## src/rtl/fetch_pkg.sv

```systemverilog
// Shared types and constants for the instruction-fetch sequencer.
package fetch_pkg;
   localparam int XLEN        = 32;
   localparam int INSTR_BYTES = 4;
   localparam logic [XLEN-1:0] DEFAULT_RESET_PC = 32'h0000_0000;

   typedef enum logic [0:0] {RUN = 1'b0, HALTED = 1'b1} fetch_state_e;

   typedef struct packed {
      logic [XLEN-1:0] instr;
      logic [XLEN-1:0] pc;
   } fetch_entry_t;
endpackage

```

## src/rtl/fetch_unit_if.sv

```systemverilog
// Fetch-to-decode valid/ready handshake carrying an instruction and its PC.
interface fetch_unit_if;
   logic                       out_valid;
   logic                       out_ready;
   logic [fetch_pkg::XLEN-1:0] out_instr;
   logic [fetch_pkg::XLEN-1:0] out_pc;

   modport master (output out_valid, output out_instr, output out_pc, input out_ready);
   modport slave  (input out_valid, input out_instr, input out_pc, output out_ready);
endinterface

```

## src/rtl/fetch_queue.sv

```systemverilog
// Circular FIFO of fetched {instr, pc} entries; flush wins over push and pop.
module fetch_queue
   import fetch_pkg::*;
#(
   parameter  int DEPTH = 2,
   localparam int PTR_W = (DEPTH > 1) ? $clog2(DEPTH) : 1,
   localparam int CNT_W = $clog2(DEPTH + 1)
) (
   input  logic             clk,
   input  logic             rst,
   input  logic             push,
   input  fetch_entry_t     push_entry,
   input  logic             pop,
   input  logic             flush,
   output fetch_entry_t     head,
   output logic [CNT_W-1:0] count,
   output logic             full,
   output logic             empty
);
   fetch_entry_t     mem_q [DEPTH];
   fetch_entry_t     mem_d [DEPTH];
   logic [PTR_W-1:0] wr_ptr_q, wr_ptr_d;
   logic [PTR_W-1:0] rd_ptr_q, rd_ptr_d;
   logic [CNT_W-1:0] count_q, count_d;
   logic             do_push, do_pop;

   function automatic logic [PTR_W-1:0] ptr_inc(input logic [PTR_W-1:0] p);
      return (p == PTR_W'(DEPTH - 1)) ? '0 : p + 1'b1;
   endfunction

   assign full  = (count_q == CNT_W'(DEPTH));
   assign empty = (count_q == '0);
   assign count = count_q;
   assign head  = mem_q[rd_ptr_q];

   // A full queue still accepts a push when the head leaves in the same cycle.
   assign do_pop  = pop & ~empty;
   assign do_push = push & (~full | do_pop);

   always_comb begin
      mem_d    = mem_q;
      wr_ptr_d = wr_ptr_q;
      rd_ptr_d = rd_ptr_q;
      count_d  = count_q;
      if (flush) begin
         wr_ptr_d = '0;
         rd_ptr_d = '0;
         count_d  = '0;
      end else begin
         if (do_push) begin
            mem_d[wr_ptr_q] = push_entry;
            wr_ptr_d        = ptr_inc(wr_ptr_q);
         end
         if (do_pop) rd_ptr_d = ptr_inc(rd_ptr_q);
         if (do_push && !do_pop)      count_d = count_q + 1'b1;
         else if (do_pop && !do_push) count_d = count_q - 1'b1;
      end
   end

   always_ff @(posedge clk) begin
      if (rst) begin
         wr_ptr_q <= '0;
         rd_ptr_q <= '0;
         count_q  <= '0;
      end else begin
         wr_ptr_q <= wr_ptr_d;
         rd_ptr_q <= rd_ptr_d;
         count_q  <= count_d;
      end
   end

   // Payload storage needs no reset; occupancy is tracked by count_q.
   always_ff @(posedge clk) begin
      mem_q <= mem_d;
   end
endmodule

```

## src/rtl/fetch_unit.sv

```systemverilog
// Instruction-fetch sequencer: owns the PC, reads imem, queues {instr, pc} for decode.
module fetch_unit
   import fetch_pkg::*;
#(
   parameter logic [XLEN-1:0] RESET_PC  = DEFAULT_RESET_PC,
   parameter int              DEPTH     = 2,
   parameter int              MEM_WORDS = 32
) (
   input  logic            clk,
   input  logic            rst,
   output logic [XLEN-1:0] imem_addr,
   input  logic [XLEN-1:0] imem_data,
   input  logic            halt,
   input  logic            redirect_valid,
   input  logic [XLEN-1:0] redirect_pc,
   fetch_unit_if.master    dec
);
   localparam logic [XLEN-1:0] MEM_W = XLEN'(MEM_WORDS);
   localparam int              CNT_W = $clog2(DEPTH + 1);

   logic [XLEN-1:0]  pc_q, pc_d;
   fetch_state_e     state_q, state_d;
   logic [XLEN-1:0]  inc_word, tgt_word;
   logic             push, pop;
   fetch_entry_t     push_entry, head;
   logic             q_full, q_empty;
   logic [CNT_W-1:0] q_count;

   // Address depends on the registered PC only, never on this cycle's inputs.
   assign imem_addr = {2'b00, pc_q[XLEN-1:2]} % MEM_W;
   assign pop       = dec.out_valid & dec.out_ready;

   always_comb begin
      state_d  = halt ? HALTED : RUN;
      inc_word = imem_addr + 32'd1;
      if (inc_word == MEM_W) inc_word = '0;
      tgt_word = {2'b00, redirect_pc[XLEN-1:2]} % MEM_W;
      push     = (state_d == RUN) & ~redirect_valid & (~q_full | pop);
      pc_d     = pc_q;
      if (redirect_valid) pc_d = {tgt_word[XLEN-3:0], 2'b00};
      else if (push)      pc_d = {inc_word[XLEN-3:0], 2'b00};
   end

   always_ff @(posedge clk) begin
      if (rst) begin
         pc_q    <= RESET_PC;
         state_q <= RUN;
      end else begin
         pc_q    <= pc_d;
         state_q <= state_d;
      end
   end

   assign push_entry = '{instr: imem_data, pc: {imem_addr[XLEN-3:0], 2'b00}};

   fetch_queue #(.DEPTH(DEPTH)) u_queue (
      .clk        (clk),
      .rst        (rst),
      .push       (push),
      .push_entry (push_entry),
      .pop        (pop),
      .flush      (redirect_valid),
      .head       (head),
      .count      (q_count),
      .full       (q_full),
      .empty      (q_empty)
   );

   assign dec.out_valid = ~q_empty;
   assign dec.out_instr = q_empty ? '0 : head.instr;
   assign dec.out_pc    = q_empty ? '0 : head.pc;

   logic unused_ok;
   assign unused_ok = ^{state_q, q_count, pc_q[1:0], redirect_pc[1:0],
                        inc_word[XLEN-1:XLEN-2], tgt_word[XLEN-1:XLEN-2],
                        imem_addr[XLEN-1:XLEN-2]};
endmodule

```

## src/flat_wrapper.sv

```systemverilog
// flat-port wrapper written by rule: the top's interface ports become plain ports
module fetch_unit_flat import fetch_pkg::*;
#(
   parameter logic [XLEN-1:0] RESET_PC  = DEFAULT_RESET_PC,
   parameter int              DEPTH     = 2,
   parameter int              MEM_WORDS = 32
)
  (clk, rst, imem_addr, imem_data, halt, redirect_valid, redirect_pc, dec_out_valid, dec_out_instr, dec_out_pc, dec_out_ready);
  fetch_unit_if dec_i ();
  input  logic clk;
  input  logic rst;
  output logic [XLEN-1:0] imem_addr;
  input  logic [XLEN-1:0] imem_data;
  input  logic halt;
  input  logic redirect_valid;
  input  logic [XLEN-1:0] redirect_pc;
  output wire logic [$bits(dec_i.out_valid)-1:0] dec_out_valid;
  output wire logic [$bits(dec_i.out_instr)-1:0] dec_out_instr;
  output wire logic [$bits(dec_i.out_pc)-1:0] dec_out_pc;
  input wire logic [$bits(dec_i.out_ready)-1:0] dec_out_ready;
  assign dec_out_valid = dec_i.out_valid;
  assign dec_out_instr = dec_i.out_instr;
  assign dec_out_pc = dec_i.out_pc;
  assign dec_i.out_ready = dec_out_ready;
  fetch_unit #(.RESET_PC(RESET_PC), .DEPTH(DEPTH), .MEM_WORDS(MEM_WORDS)) u_core (.clk(clk), .rst(rst), .imem_addr(imem_addr), .imem_data(imem_data), .halt(halt), .redirect_valid(redirect_valid), .redirect_pc(redirect_pc), .dec(dec_i));
endmodule
```

## config.mk

```make
export PLATFORM = asap7
export DESIGN_NAME = fetch_unit_flat
export DESIGN_NICKNAME = d
export VERILOG_FILES = /design/src/rtl/fetch_pkg.sv /design/src/rtl/fetch_unit_if.sv /design/src/rtl/fetch_queue.sv /design/src/rtl/fetch_unit.sv /design/src/flat_wrapper.sv
export SDC_FILE = /design/constraint.sdc
export NUM_CORES = 1
export LEC_CHECK = 0
export BUFFER_PORTS_ARGS = -buffer_cell BUFx4_ASAP7_75t_R
export CORE_MARGIN = 1
export CORE_UTILIZATION = 25
export CORNER = WC
export CTS_CLUSTER_DIAMETER = 15
export DETAILED_ROUTE_END_ITERATION = 7
export PLACE_DENSITY_LB_ADDON = 0.15
export SKIP_LAST_GASP = 1
export SLEW_MARGIN = 20
export SYNTH_ARGS = -nofsm -noshare
export SYNTH_HDL_FRONTEND = slang
export SYNTH_SLANG_ARGS = --single-unit
```

## constraint.sdc

```tcl
# times in ps, capacitances in fF
create_clock -name clk -period 295 [get_ports clk]
set_input_delay 29.5 -clock clk [delete_from_list [all_inputs] [get_ports clk]]
set_output_delay 29.5 -clock clk [all_outputs]
set_load 10 [all_outputs]
```

# After elaboration in Yosys (flattened, before gate mapping)

Cells that the tools add are included.

Register bits: 137
Bits of input ports: 69

Add/subtract/negate cells: 5
$lt $le $gt $ge: 3
Equal/unequal tests: 2
Multiplexer cells: 16
Bitwise operators: 13
Reductions and logical operators: 10

Operators with widths:

| kind                                                        | count |
|---|---|
| 2-to-1 mux 64 bit                                           | 4 |
| bitwise mux 128 bit                                         | 1 |
| demux 64 bit (select 1 bit)                                 | 1 |
| 2-to-1 mux 32 bit                                           | 2 |
| 2-to-1 mux 7 bit                                            | 2 |
| adder 5 x 1 -> 6 bit (second input constant)                | 1 |
| equality test 6 bit (second input constant)                 | 1 |
| bitwise AND 1 bit                                           | 5 |
| 2-to-1 mux 5 bit                                            | 1 |
| >= comparator 2 bit (second input constant)                 | 2 |
| 2-to-1 mux 2 bit                                            | 2 |
| inverter 1 bit                                              | 4 |
| inverter 1 -> 2 bit                                         | 2 |
| nonzero test 2 bit                                          | 2 |
| logical AND 1 bit                                           | 3 |
| 2-to-1 mux 1 bit                                            | 3 |
| adder 1 bit (second input constant)                         | 2 |
| adder 2 x 1 -> 2 bit (second input constant)                | 1 |
| equality test 2 bit (second input constant)                 | 1 |
| zero test 1 bit                                             | 2 |
| zero test 2 bit                                             | 1 |
| less-than comparator 2 x 1 -> 1 bit (second input constant) | 1 |
| bitwise OR 1 bit                                            | 2 |
| AND reduction 2 bit                                         | 1 |
| 2 further kinds                                             | 2 |

# Logic depth before layout (Yosys ltp)

Gate-level depths: netlist (run 1).

Depth in word-level cells: 10
Mapped depth: 7
Depth with buffers taken out: 4

# Cells and area by module

A second synthesis (run 1) with hierarchy kept.

Cell total of the unflattened synthesis: 813
Area total of the unflattened synthesis: 102.424 µm²

Modules (own cells, without submodules):

| module      | times used | cells each | area each (µm²) | seq. area each (µm²) |
|---|---|---|---|---|
| fetch_queue | 1          | 665        | 88.501          | 38.491 |
| fetch_unit  | 1          | 148        | 13.924          | 1.458 |

# Worst setup path after synthesis (run 1)

OpenSTA, ideal clock, no wires.

Kind: register -> output
From: register u_core.u_queue.count_q[1] (netlist: u_core.u_queue.count[1])
To: output port dec_out_instr[20]
Arrival time: 333.8 ps
Data required time: 265.5 ps
Path slack: -68.3 ps
Cell stages (with the launch flop): 5
Buffers on the path: 2
Path through: DFFHQNx1 > NAND2x1 > BUFx2 > OA211x2 > BUFx2

Cells in the longest elaborated chain, start to end: 2

RTL lines:

| item                     | line               | RTL |
|---|---|---|
| start: declaration       | fetch_queue.sv:24  | `logic [CNT_W-1:0] count_q, count_d;` |
| start signal: assignment | fetch_queue.sv:68  | `count_q <= count_d;` |
| zero test 2 bit          | fetch_queue.sv:32  | `assign empty = (count_q == '0);` |
| 2-to-1 mux 32 bit        | fetch_unit.sv:70   | `assign dec.out_instr = q_empty ? '0 : head.instr;` |
| end: declaration         | flat_wrapper.sv:18 | `output wire logic [$bits(dec_i.out_instr)-1:0] dec_out_instr;` |

No other way between the ends.

# Worst setup path after layout (run 1)

From: register u_core.u_queue.rd_ptr_q
To: output port dec_out_instr[3]

Cells in the longest elaborated chain, start to end: 5

RTL lines:

| item                                                 | line              | RTL |
|---|---|---|
| start: declaration                                   | fetch_queue.sv:23 | `logic [PTR_W-1:0] rd_ptr_q, rd_ptr_d;` |
| start signal: assignment                             | fetch_queue.sv:67 | `rd_ptr_q <= rd_ptr_d;` |
| inverter 1 -> 2 bit (implied by the code)            | fetch_queue.sv:34 | `assign head = mem_q[rd_ptr_q];` |
| 2-to-1 mux 64 bit (implied by the code) (3 in a row) | fetch_queue.sv:34 |  |
| 2-to-1 mux 32 bit                                    | fetch_unit.sv:70  |  |

No other way between the ends. The select of a mux whose other input is x is not followed.

==> results of run 1 <==
how the worst min path moves through the flow:
stage / slack (ps) / startpoint / cells past startpoint / end
after global placement: 60 / rst / 2 / u_core.pc_q[2]
after CTS: 2 / redirect_pc[4] / 3 / u_core.pc_q[4]
after floorplan: 21 / rst / 1 / u_core.pc_q[2]
after global routing: 13 / imem_data[22] / 4 / u_core.u_queue.mem_q[118]
after detailed placement: 60 / rst / 2 / u_core.pc_q[2]
final: 19 / redirect_valid / 4 / u_core.pc_q[2]
power by group:
| group | leakage [nW] | switching, mW | internal [mW] | total (mW) |
|---|---|---|---|---|
| Combinational | 943 | 0.136 | 0.117 | 0.254 |
| Sequential | 255 | 0.0231 | 0.345 | 0.369 |
| Clock | 45.1 | 0.0903 | 0.122 | 0.212 |
metal layers:
metal,share of wire,up-vias
M7,0,-
M6,0,0
M5,0.051,0
M4,0.080,90
M3,0.44,259
M2,0.42,2562
M1,-,1969
worst reg2reg max path: stages, from the launching register on:
cell	delay, ps
DFFHQNx1	92
BUFx3	40
BUFx6f	28
INVx4	11
AO31x2	47
BUFx6f	42
BUFx12f	28
OR3x1	23
AND3x1	34
layout by cell type, fill, tap and decap left out, types with 10 or more instances in the layout:
master    netlist  final
AND3x1         40     40
AO21x1         11     11
AO21x2         25     25
BUFx12f         3     10
BUFx2         115     64
BUFx3          10     15
BUFx4           0     73
BUFx6f          3     45
DFFHQNx1       83     81
INVx1          81     74
NAND2x1        40     36
OA211x2        40     40
OA21x2         42     42
OR3x1          41     41
TIELOx1         1     54
registers in the layout (all words and copies together) (netlist names):
signal	count
u_core.u_queue.rd_ptr_q	1
u_core.u_queue.count	2
u_core.pc_q	5
u_core.u_queue.wr_ptr_q	1
u_core.u_queue.mem_q	74
layout make-up:
class	count	area, um^2	share of cell area
clock buffers	14	2.27	0.0267
clock inverters	1	0.0729	0.000854
inverters	81	3.73	0.0437
multi-input cells	269	27.0	0.316
flip-flops and latches	83	24.3	0.284
well taps	118	3.44	0.0403
tie cells	54	2.36	0.0277
repair buffers	202	22.2	0.260
cells by family (layout without fill, tap and decap cells):
logic type,Yosys count,after routing,share of synthesized area
AND/OR/NAND/NOR,135,135,0.184
flip-flops,83,83,0.372
other,1,54,0.000673
buffers and inverters,212,298,0.216
XOR/XNOR,2,2,0.00493
AO/OA/AOI/OAI,132,132,0.222
what timing repair did:
item                       4_1_cts  5_1_grt
resized for setup               82       35
hold endpoints to repair        39        3
pin swaps                       39       32
cloned                          11        3
setup buffers                   25       10
hold buffers                    38        3
setup endpoints to repair      124      125
==> results by group, run 1 <==
Finish
  • Layout area overhead: 31.2%
  • Fin util: 0.333
  • Post-layout net count: 769
  • N_diodes: 0
  • Layout cell share with drive strength beyond 1: 0.496
  • Fill cell count: 1270
  • Fin area: approximately 85 um^2
  • Non-Filler Instances: between 800 and 900

Hold path
  • Hold Crit Class: in2reg

CTS
  • CTS tree: done
  • Clk root buf: BUFx4
  • Clock Latency Late Sink: roughly 94 ps
  • H-Tree Depth: 3
  • Num CTS Buffers: 9
  • Clock Path Buffers: 2
  • CTS clk-pin slew, worst paths: around 38 ps
  • CTS sink cnt: 83

Synth
  • Top-count cell post-synth: BUFx2
  • Syn. warnings: 1
  • Synth area leader: DFFHQNx1
  • Async SR Flop Fraction: 0
  • Predominant post-synthesis flop cell: DFFHQNx1
  • Mapped Cells: 565
  • Syn Std Cell Area: between 60 and 70 um^2
  • Top-area cell type share of the netlist area: 0.372
  • Largest cells by area after synthesis: DFFHQNx1, BUFx2, OA211x2, OA21x2, OR3x1
  • Count of different cell masters after synthesis: 28
  • Number of synthesized register bits: 83
  • Mapped Avg Cell Area: roughly 0.12 um^2
  • Synth cell count leaders: BUFx2, DFFHQNx1, INVx1
  • Seq/Total Area, Yosys: 0.372

STA
  • TNS Setup: -9542 ps
  • Tmin final: about 430 ps
  • Worst-Margin Slew: 80.8 ps
  • Skew final: 5.56 ps
  • Setup violations, final: 122
  • RSZ-0062 raised after global routing: yes
  • Slew HR: 0.747
  • Worst hold slack: 18.6 ps
  • Slew Limit Fails: 0
  • Achievable frequency: 2300 MHz
  • Final hold viol count: 0
  • Crit share post-route: 1.47
  • Post-route setup slack: -139 ps

Placement
  • Routability cong.: 0.517
  • Placed insts: 728
  • I/O Buffers: 84
  • Post-DP HPWL: 1080 um
  • Place WS: -60.0 ps
  • Placed inst area: roughly 73 um^2

GRT
  • Largest net degree at the start of global routing: 27
  • M3 Resource Use GR: 0.109
  • Total gr overflow: 0
  • First-pass GRT wire length: 2400 um
  • GR Util M2: 0.134
  • Number of global-route vias before repair: 4805
  • GR Layer Usage M4: 0.0206
  • Busiest grt layer: M2
  • Global Route Usage Sum: 0.0586

Run
  • Number of max-cap violations: 0

Floorplan
  • Initial Utilization: 0.254
  • Die span in y: 18.1 um
  • Core area: 256 um^2
  • Die Wd: 18.1 um
  • Ports: 166
  • Die area: around 330 um^2
  • Row Count: 59

Route
  • WL per Instance: 1.95 um
  • Final antenna-violating net count: 0
  • Via/cell ratio: between 5 and 6
  • Remaining DRCs: 0
  • Post-detailed-routing wire length: 1600 um
  • Routed wl M3: 709 um
  • M2 Wirelength: roughly 680 um
  • WL M4: around 130 um
  • First-pass detailed-route iteration total: 2
  • Drt first-iter violations: 102
  • Via Count: about 5000

Power and ir drop
  • Pwr per Cell Area: 9780 nW/um^2
  • Worst VDD drop: 0.00262 V
  • Leakage: 1240 nW
  • Tot Pwr: 0.835 mW

Worst setup path
  • Crit path launch type: flop
  • FF-to-FF End: u_core.pc_q[3]
  • Crit Reg-Reg Startpoint: u_core.u_queue.count[1]
  • Critical Path Sink Type: primary output
  • R2R depth: 8
  • CP Class: reg2out
  • Max incr delay on CP: 128 ps
  • Worst-path fanout max: 10
  • CP max-delay cell: DFFHQNx3
  • Family with the most delay on the worst path: flip-flops
  • Worst Setup SP: u_core.u_queue.rd_ptr_q
  • Crit-path cells: BUFx6f -> BUFx6f -> NAND2x1 -> OA211x2 -> BUFx6f
  • WP data required: 266 ps
  • WP buf/inv: 3
  • Setup crit end: dec_out_instr[3]
  • Flop2flop setup slack: -70 ps
  • Arrival time at the worst endpoint: 404 ps
  • Most frequent CP cell: BUFx6f
  • Critical path depth: 5

Run status
  • Status: finished with violations
  • Failing checks: setup timing
Note: power is estimated with default switching activity, not from simulation.
==> inputs of run 2 (changes only) <==
--- a/config.mk
+++ b/config.mk
@@ -11,9 +11,12 @@
 export CORNER = WC
 export CTS_CLUSTER_DIAMETER = 15
 export DETAILED_ROUTE_END_ITERATION = 7
+export GPL_TIMING_DRIVEN = 1
 export PLACE_DENSITY_LB_ADDON = 0.15
+export RECOVER_POWER = 100
 export SKIP_LAST_GASP = 1
 export SLEW_MARGIN = 20
 export SYNTH_ARGS = -nofsm -noshare
 export SYNTH_HDL_FRONTEND = slang
 export SYNTH_SLANG_ARGS = --single-unit
+export TNS_END_PERCENT = 5
==> run 2 against run 1 <==
The run still ends with setup timing unresolved. Routed wire length is 5.0% lower. Register-to-register slack better by 14 ps. Total power shrank 3.2%.
==> results by group, run 2 (synthesized netlist as in run 1, its figures left out) <==
Power and ir drop
  • Sw Pwr: 0.246 mW
  • Pwr per Cell Area: approximately 10000 nW/um^2
  • Sequential share of power: 0.456
  • Tot Pwr: between 0.8 and 0.9 mW
  • Internal: 0.560 mW
  • Sw Ratio: 0.305
  • Clk pwr share: 0.247
  • Leakage: 1140 nW
  • Comb power frac: 0.297
  • Worst VDD drop: 0.00335 V

CTS
  • CTS tree: done
  • CTS sink cnt: between 80 and 90
  • CTS clk-pin slew, worst paths: 40 ps
  • Num CTS Buffers: 9
  • Clock Latency Late Sink: 96 ps
  • H-Tree Depth: 3
  • Clock Path Buffers: 2
  • Clk root buf: BUFx4

STA
  • Crit share post-route: 1.44
  • Worst-Margin Slew: 79.3 ps
  • Worst hold slack: roughly 15 ps
  • Final hold viol count: 0
  • Tmin final: approximately 430 ps
  • Slew Limit Fails: 0
  • Post-route setup slack: -130 ps
  • Slew HR: 0.752
  • TNS Setup: -8853 ps
  • Achievable frequency: 2350 MHz
  • RSZ-0062 raised after global routing: yes
  • Skew final: 7.30 ps
  • Setup violations, final: between 100 and 150

Route
  • Via Count: 4732
  • Post-detailed-routing wire length: 1520 um
  • First-pass detailed-route iteration total: 4
  • Drt first-iter violations: 59
  • Final antenna-violating net count: 0
  • Via/cell ratio: about 6
  • Remaining DRCs: 0
  • WL per Instance: 1.93 um

Worst setup path
  • Setup crit end: dec_out_instr[7]
  • WP data required: 266 ps
  • R2R depth: 6
  • CP Class: reg2out
  • Critical Path Sink Type: primary output
  • Crit path launch type: flop
  • Flop2flop setup slack: -56 ps
  • Crit Reg-Reg Startpoint: u_core.u_queue.count[0]
  • FF-to-FF End: u_core.u_queue.mem_q[103]
  • Worst Setup SP: u_core.u_queue.rd_ptr_q
  • Arrival time at the worst endpoint: 396 ps
  • Worst-path fanout max: 26

Floorplan
  • Die span in y: 18.1 um
  • Initial Utilization: 0.254
  • Ports: between 150 and 200
  • Row Count: 59
  • Core area: roughly 260 um^2
  • Die area: between 300 and 400 um^2
  • Die Wd: 18.1 um

Finish
  • Biggest register: u_core.u_queue.mem_q
  • Most frequent cells in the layout: DFFHQNx1, INVx1, BUFx4, BUFx2, TIELOx1
  • Post-layout net count: approximately 730
  • Fill cell count: 1215
  • Layout area overhead: 24.3%
  • Layout cell share with drive strength beyond 1: 0.461
  • Max reg flops: 74
  • Commonest non-fill, non-tap cell in the layout: DFFHQNx1
  • N_diodes: 0

Run
  • Number of max-cap violations: 0

GRT
  • Number of global-route vias before repair: 4608
  • Total gr overflow: 0
  • Global Route Usage Sum: 0.0547
  • First-pass GRT wire length: roughly 2300 um
  • Largest net degree at the start of global routing: 31

Run status
  • Status: finished with violations
  • Failing checks: setup timing

Placement
  • Post-DP HPWL: roughly 1100 um
  • Routability cong.: 0.531
  • Place WS: -44.7 ps
  • I/O Buffers: 84

Hold path
  • Hold Crit Class: in2reg
==> run 2: cell count changes in the layout (fill, tap and decap cells not counted), sizes merged <==
cell  delta
BUF     -34
==> run 2: power groups by stage <==
stage | clock (mW) | combinational (mW) | sequential (mW)
CTS | 0.205 | 0.235 | 0.368
floorplan | 0 | 0.207 | 0.377
detailed placement | 0 | 0.227 | 0.379
global route | 0.213 | 0.251 | 0.371
finish | 0.199 | 0.240 | 0.368
global placement | 0 | 0.226 | 0.379
==> run 2: repair_timing <==
item                                   CTS  global route
pin swaps                                0             2
setup buffers                            2             2
gates resized for setup                  3            73
hold buffers                            39             2
cloned                                   0             2
setup endpoints to repair              124           124
endpoints found under the hold margin   39             2
==> run 2: final cells by class <==
type,instances,area [um^2],share of cell area
inverter,81,3.62,0.0447
tie,54,2.36,0.0292
sequential,83,24.3,0.300
timing repair buffer,167,18.1,0.224
tap,118,3.44,0.0426
multi-input combinational,269,26.8,0.332
clock buffer,15,2.11,0.0262
clock inverter,1,0.0729,0.000902
==> run 2: metal layers <==
metal | vias up | global-route usage | share of wire | wire length (um)
M1 | 1900 | - | - | -
M2 | 2498 | 0.118 | 0.40 | 611
M6 | 0 | 0 | 0 | 0
M7 | - | 0 | 0 | 0
M5 | 0 | 0.0200 | 0.048 | 73
M3 | 251 | 0.105 | 0.46 | 706
M4 | 83 | 0.0257 | 0.084 | 128
==> run 2: worst min-delay path by stage <==
stage | from | endpoint | slack (ps) | cells after the start
floorplan | rst | u_core.pc_q[2] | 21 | 1
global placement | rst | u_core.pc_q[2] | 60 | 2
detailed placement | rst | u_core.pc_q[2] | 61 | 2
CTS | redirect_pc[5] | u_core.pc_q[5] | 0.5 | 3
global route | redirect_valid | u_core.pc_q[2] | 11 | 4
finish | redirect_valid | u_core.pc_q[2] | 15 | 4
==> run 2: through the flow <==
stage / instances / cell area (um^2) / util
2_1_floorplan: 618 / 68.6 / -
3_3_place_gp: 725 / 73.1 / 0.285
3_5_place_dp: 725 / 73.1 / 0.285
4_1_cts: 782 / 78.4 / 0.306
5_1_grt: 788 / 80.8 / 0.315
6_report: 788 / 80.8 / 0.315
==> run 2: critical path, cell delays in order, from the launching register on <==
cell and delay [ps]:
DFFHQNx3 116, BUFx3 41, BUFx12f 35, NAND2x1 23, OA211x2 41, BUFx4f 41
==> inputs of run 3 (changes only) <==
--- a/config.mk
+++ b/config.mk
@@ -9,11 +9,11 @@
 export CORE_MARGIN = 1
 export CORE_UTILIZATION = 25
 export CORNER = WC
+export CTS_BUF_LIST = BUFx8_ASAP7_75t_R
 export CTS_CLUSTER_DIAMETER = 15
 export DETAILED_ROUTE_END_ITERATION = 7
 export GPL_TIMING_DRIVEN = 1
 export PLACE_DENSITY_LB_ADDON = 0.15
-export RECOVER_POWER = 100
 export SKIP_LAST_GASP = 1
 export SLEW_MARGIN = 20
 export SYNTH_ARGS = -nofsm -noshare
==> run 3 against run 2 <==
The run still ends with setup timing unresolved. Clock skew down 2.4 ps. Total power up 0.34%. First-iteration DRC count down 10%. Largest power group unchanged. Sequential share of layout area grew 0.91 points. Sequential power is essentially flat.
==> results by group, run 3 (synthesized netlist as in run 1, its figures left out) <==
Run status
  • Status: finished with violations
  • Failing checks: setup timing

Placement
  • Placed insts: just over 700
  • I/O Buffers: 84
  • Placed inst area: 73.1 um^2
  • Routability cong.: 0.531
  • Post-DP HPWL: 1070 um
  • Place WS: -44.7 ps

Route
  • Post-detailed-routing wire length: 1520 um
  • First-pass detailed-route iteration total: 3
  • Final antenna-violating net count: 0
  • Remaining DRCs: 0
  • Via Count: around 4600
  • WL per Instance: 2.03 um
  • Via/cell ratio: 6.15
  • Drt first-iter violations: 53

CTS
  • CTS sink cnt: 83
  • Clock Latency Late Sink: between 70 and 80 ps
  • CTS tree: done
  • Num CTS Buffers: 9
  • CTS clk-pin slew, worst paths: between 20 and 30 ps
  • H-Tree Depth: 3
  • Clk root buf: BUFx8
  • Clock Path Buffers: 2

Hold path
  • HP Start: imem_data[19]
  • Hold Path End: u_core.u_queue.mem_q[115]
  • Hold Path Depth: 3
  • Hold Crit Class: in2reg

Power and ir drop
  • Tot Pwr: between 0.8 and 0.9 mW
  • Pwr per Cell Area: approximately 10000 nW/um^2
  • Worst VDD drop: 0.00294 V
  • Comb power frac: 0.289
  • Sw Ratio: 0.305
  • Leakage: 1110 nW
  • Sw Pwr: roughly 0.25 mW
  • Sequential share of power: 0.457
  • Clk pwr share: 0.254
  • Internal: approximately 0.56 mW

Worst setup path
  • Worst-path fanout max: 8
  • FF-to-FF End: u_core.u_queue.mem_q[103]
  • Flop2flop setup slack: -51 ps
  • Crit Reg-Reg Startpoint: u_core.u_queue.count[0]
  • Crit path launch type: flop
  • WP data required: around 270 ps
  • Arrival time at the worst endpoint: around 380 ps
  • CP max-delay cell: DFFHQNx3
  • Critical Path Sink Type: primary output
  • Max incr delay on CP: 116 ps
  • Crit-path cells: BUFx6f -> BUFx12f -> NAND2x1 -> OA211x2 -> BUFx6f
  • R2R depth: 6
  • CP Class: reg2out
  • Most frequent CP cell: BUFx6f

Run
  • Number of max-cap violations: 0

Finish
  • Layout area overhead: 20.6%
  • Post-layout net count: ~700
  • Biggest register: u_core.u_queue.mem_q
  • Fin area: 78.4 um^2
  • Layout cell share with drive strength beyond 1: 0.431
  • Max reg flops: 74
  • N_diodes: 0
  • Non-Filler Instances: 751
  • Commonest non-fill, non-tap cell in the layout: DFFHQNx1
  • Most frequent cells in the layout: DFFHQNx1, INVx1, TIELOx1

STA
  • Skew final: 4.94 ps
  • Slew Limit Fails: 0
  • Worst-Margin Slew: ~80 ps
  • Crit share post-route: 1.38
  • Slew HR: 0.750
  • Achievable frequency: 2460 MHz
  • Worst hold slack: 16.3 ps
  • Final hold viol count: 0
  • Post-route setup slack: -112 ps
  • RSZ-0062 raised after global routing: yes
  • Tmin final: between 400 and 500 ps
  • Setup violations, final: 123

Floorplan
  • Core area: ~260 um^2
  • Die span in y: 18.1 um
  • Initial Utilization: 0.254
  • Die Wd: 18.1 um
  • Die area: 329 um^2
  • Ports: 166
  • Row Count: 59

GRT
  • Total gr overflow: 0
  • First-pass GRT wire length: 2300 um
  • Largest net degree at the start of global routing: 26
  • Number of global-route vias before repair: 4516
  • Global Route Usage Sum: 0.0562
## run 3: power groups by stage
| stage | Combinational (mW) | Sequential (mW) | Clock [mW] |
|---|---|---|---|
| global placement | 0.226 | 0.379 | 0 |
| CTS | 0.235 | 0.370 | 0.211 |
| finish | 0.234 | 0.370 | 0.206 |
| detailed placement | 0.227 | 0.379 | 0 |
| global route | 0.245 | 0.373 | 0.219 |
| floorplan | 0.207 | 0.377 | 0 |
## run 3: critical path, delay by kind of cell, from the launching register on
| kind | cells | cell delay [ps] |
|---|---|---|
| DFF | 1 | 116 |
| AOI/OAI and AO/OA | 1 | 44 |
| buffers and inverters | 3 | 111 |
| and+or+nand+nor | 1 | 21 |
## run 3: per-stage QoR
stage,TNS [ps],util
floorplan,-2594,-
global placement,-3948,0.285
detailed placement,-4467,0.285
CTS,-8235,0.305
global route,-9589,0.306
finish,-7702,0.306
## run 3: how the worst max path moves through the flow
| stage | to | start | cells past startpoint | slack (ps) |
|---|---|---|---|---|
| 2_1_floorplan | u_core.u_queue.mem_q[108] | u_core.u_queue.count[0] | 6 | -28 |
| 3_3_place_gp | dec_out_instr[13] | u_core.u_queue.count[1] | 4 | -40 |
| 3_5_place_dp | u_core.u_queue.mem_q[51] | u_core.u_queue.count[0] | 5 | -45 |
| 4_1_cts | dec_out_instr[26] | u_core.u_queue.rd_ptr_q | 5 | -118 |
| 5_1_grt | dec_out_instr[24] | u_core.u_queue.rd_ptr_q | 5 | -128 |
| 6_report | dec_out_instr[13] | u_core.u_queue.rd_ptr_q | 5 | -112 |
## run 3: layer usage
metal	global-route usage	routed length, um
M2	0.122	615
M3	0.109	705
M4	0.0253	129
M5	0.0191	72
M6	0	0
M7	0	0
## run 3: final cells by class
| type | instances | area [um^2] |
|---|---|---|
| clock buffer | 12 | 2.10 |
| clock inverter | 4 | 0.277 |
| fill | 1207 | 178 |
| inverter | 81 | 3.62 |
| multi-input combinational | 269 | 26.9 |
| sequential | 83 | 24.3 |
| tap | 118 | 3.44 |
| tie | 54 | 2.36 |
| timing repair buffer | 130 | 15.5 |
## run 3: what timing repair did
item	in CTS	in global routing
hold endpoints to repair	1	0
setup endpoints to repair	123	124
setup buffers	4	0
hold buffers	3	0
gates cloned	3	0
pin swaps	0	1
resized for setup	79	3
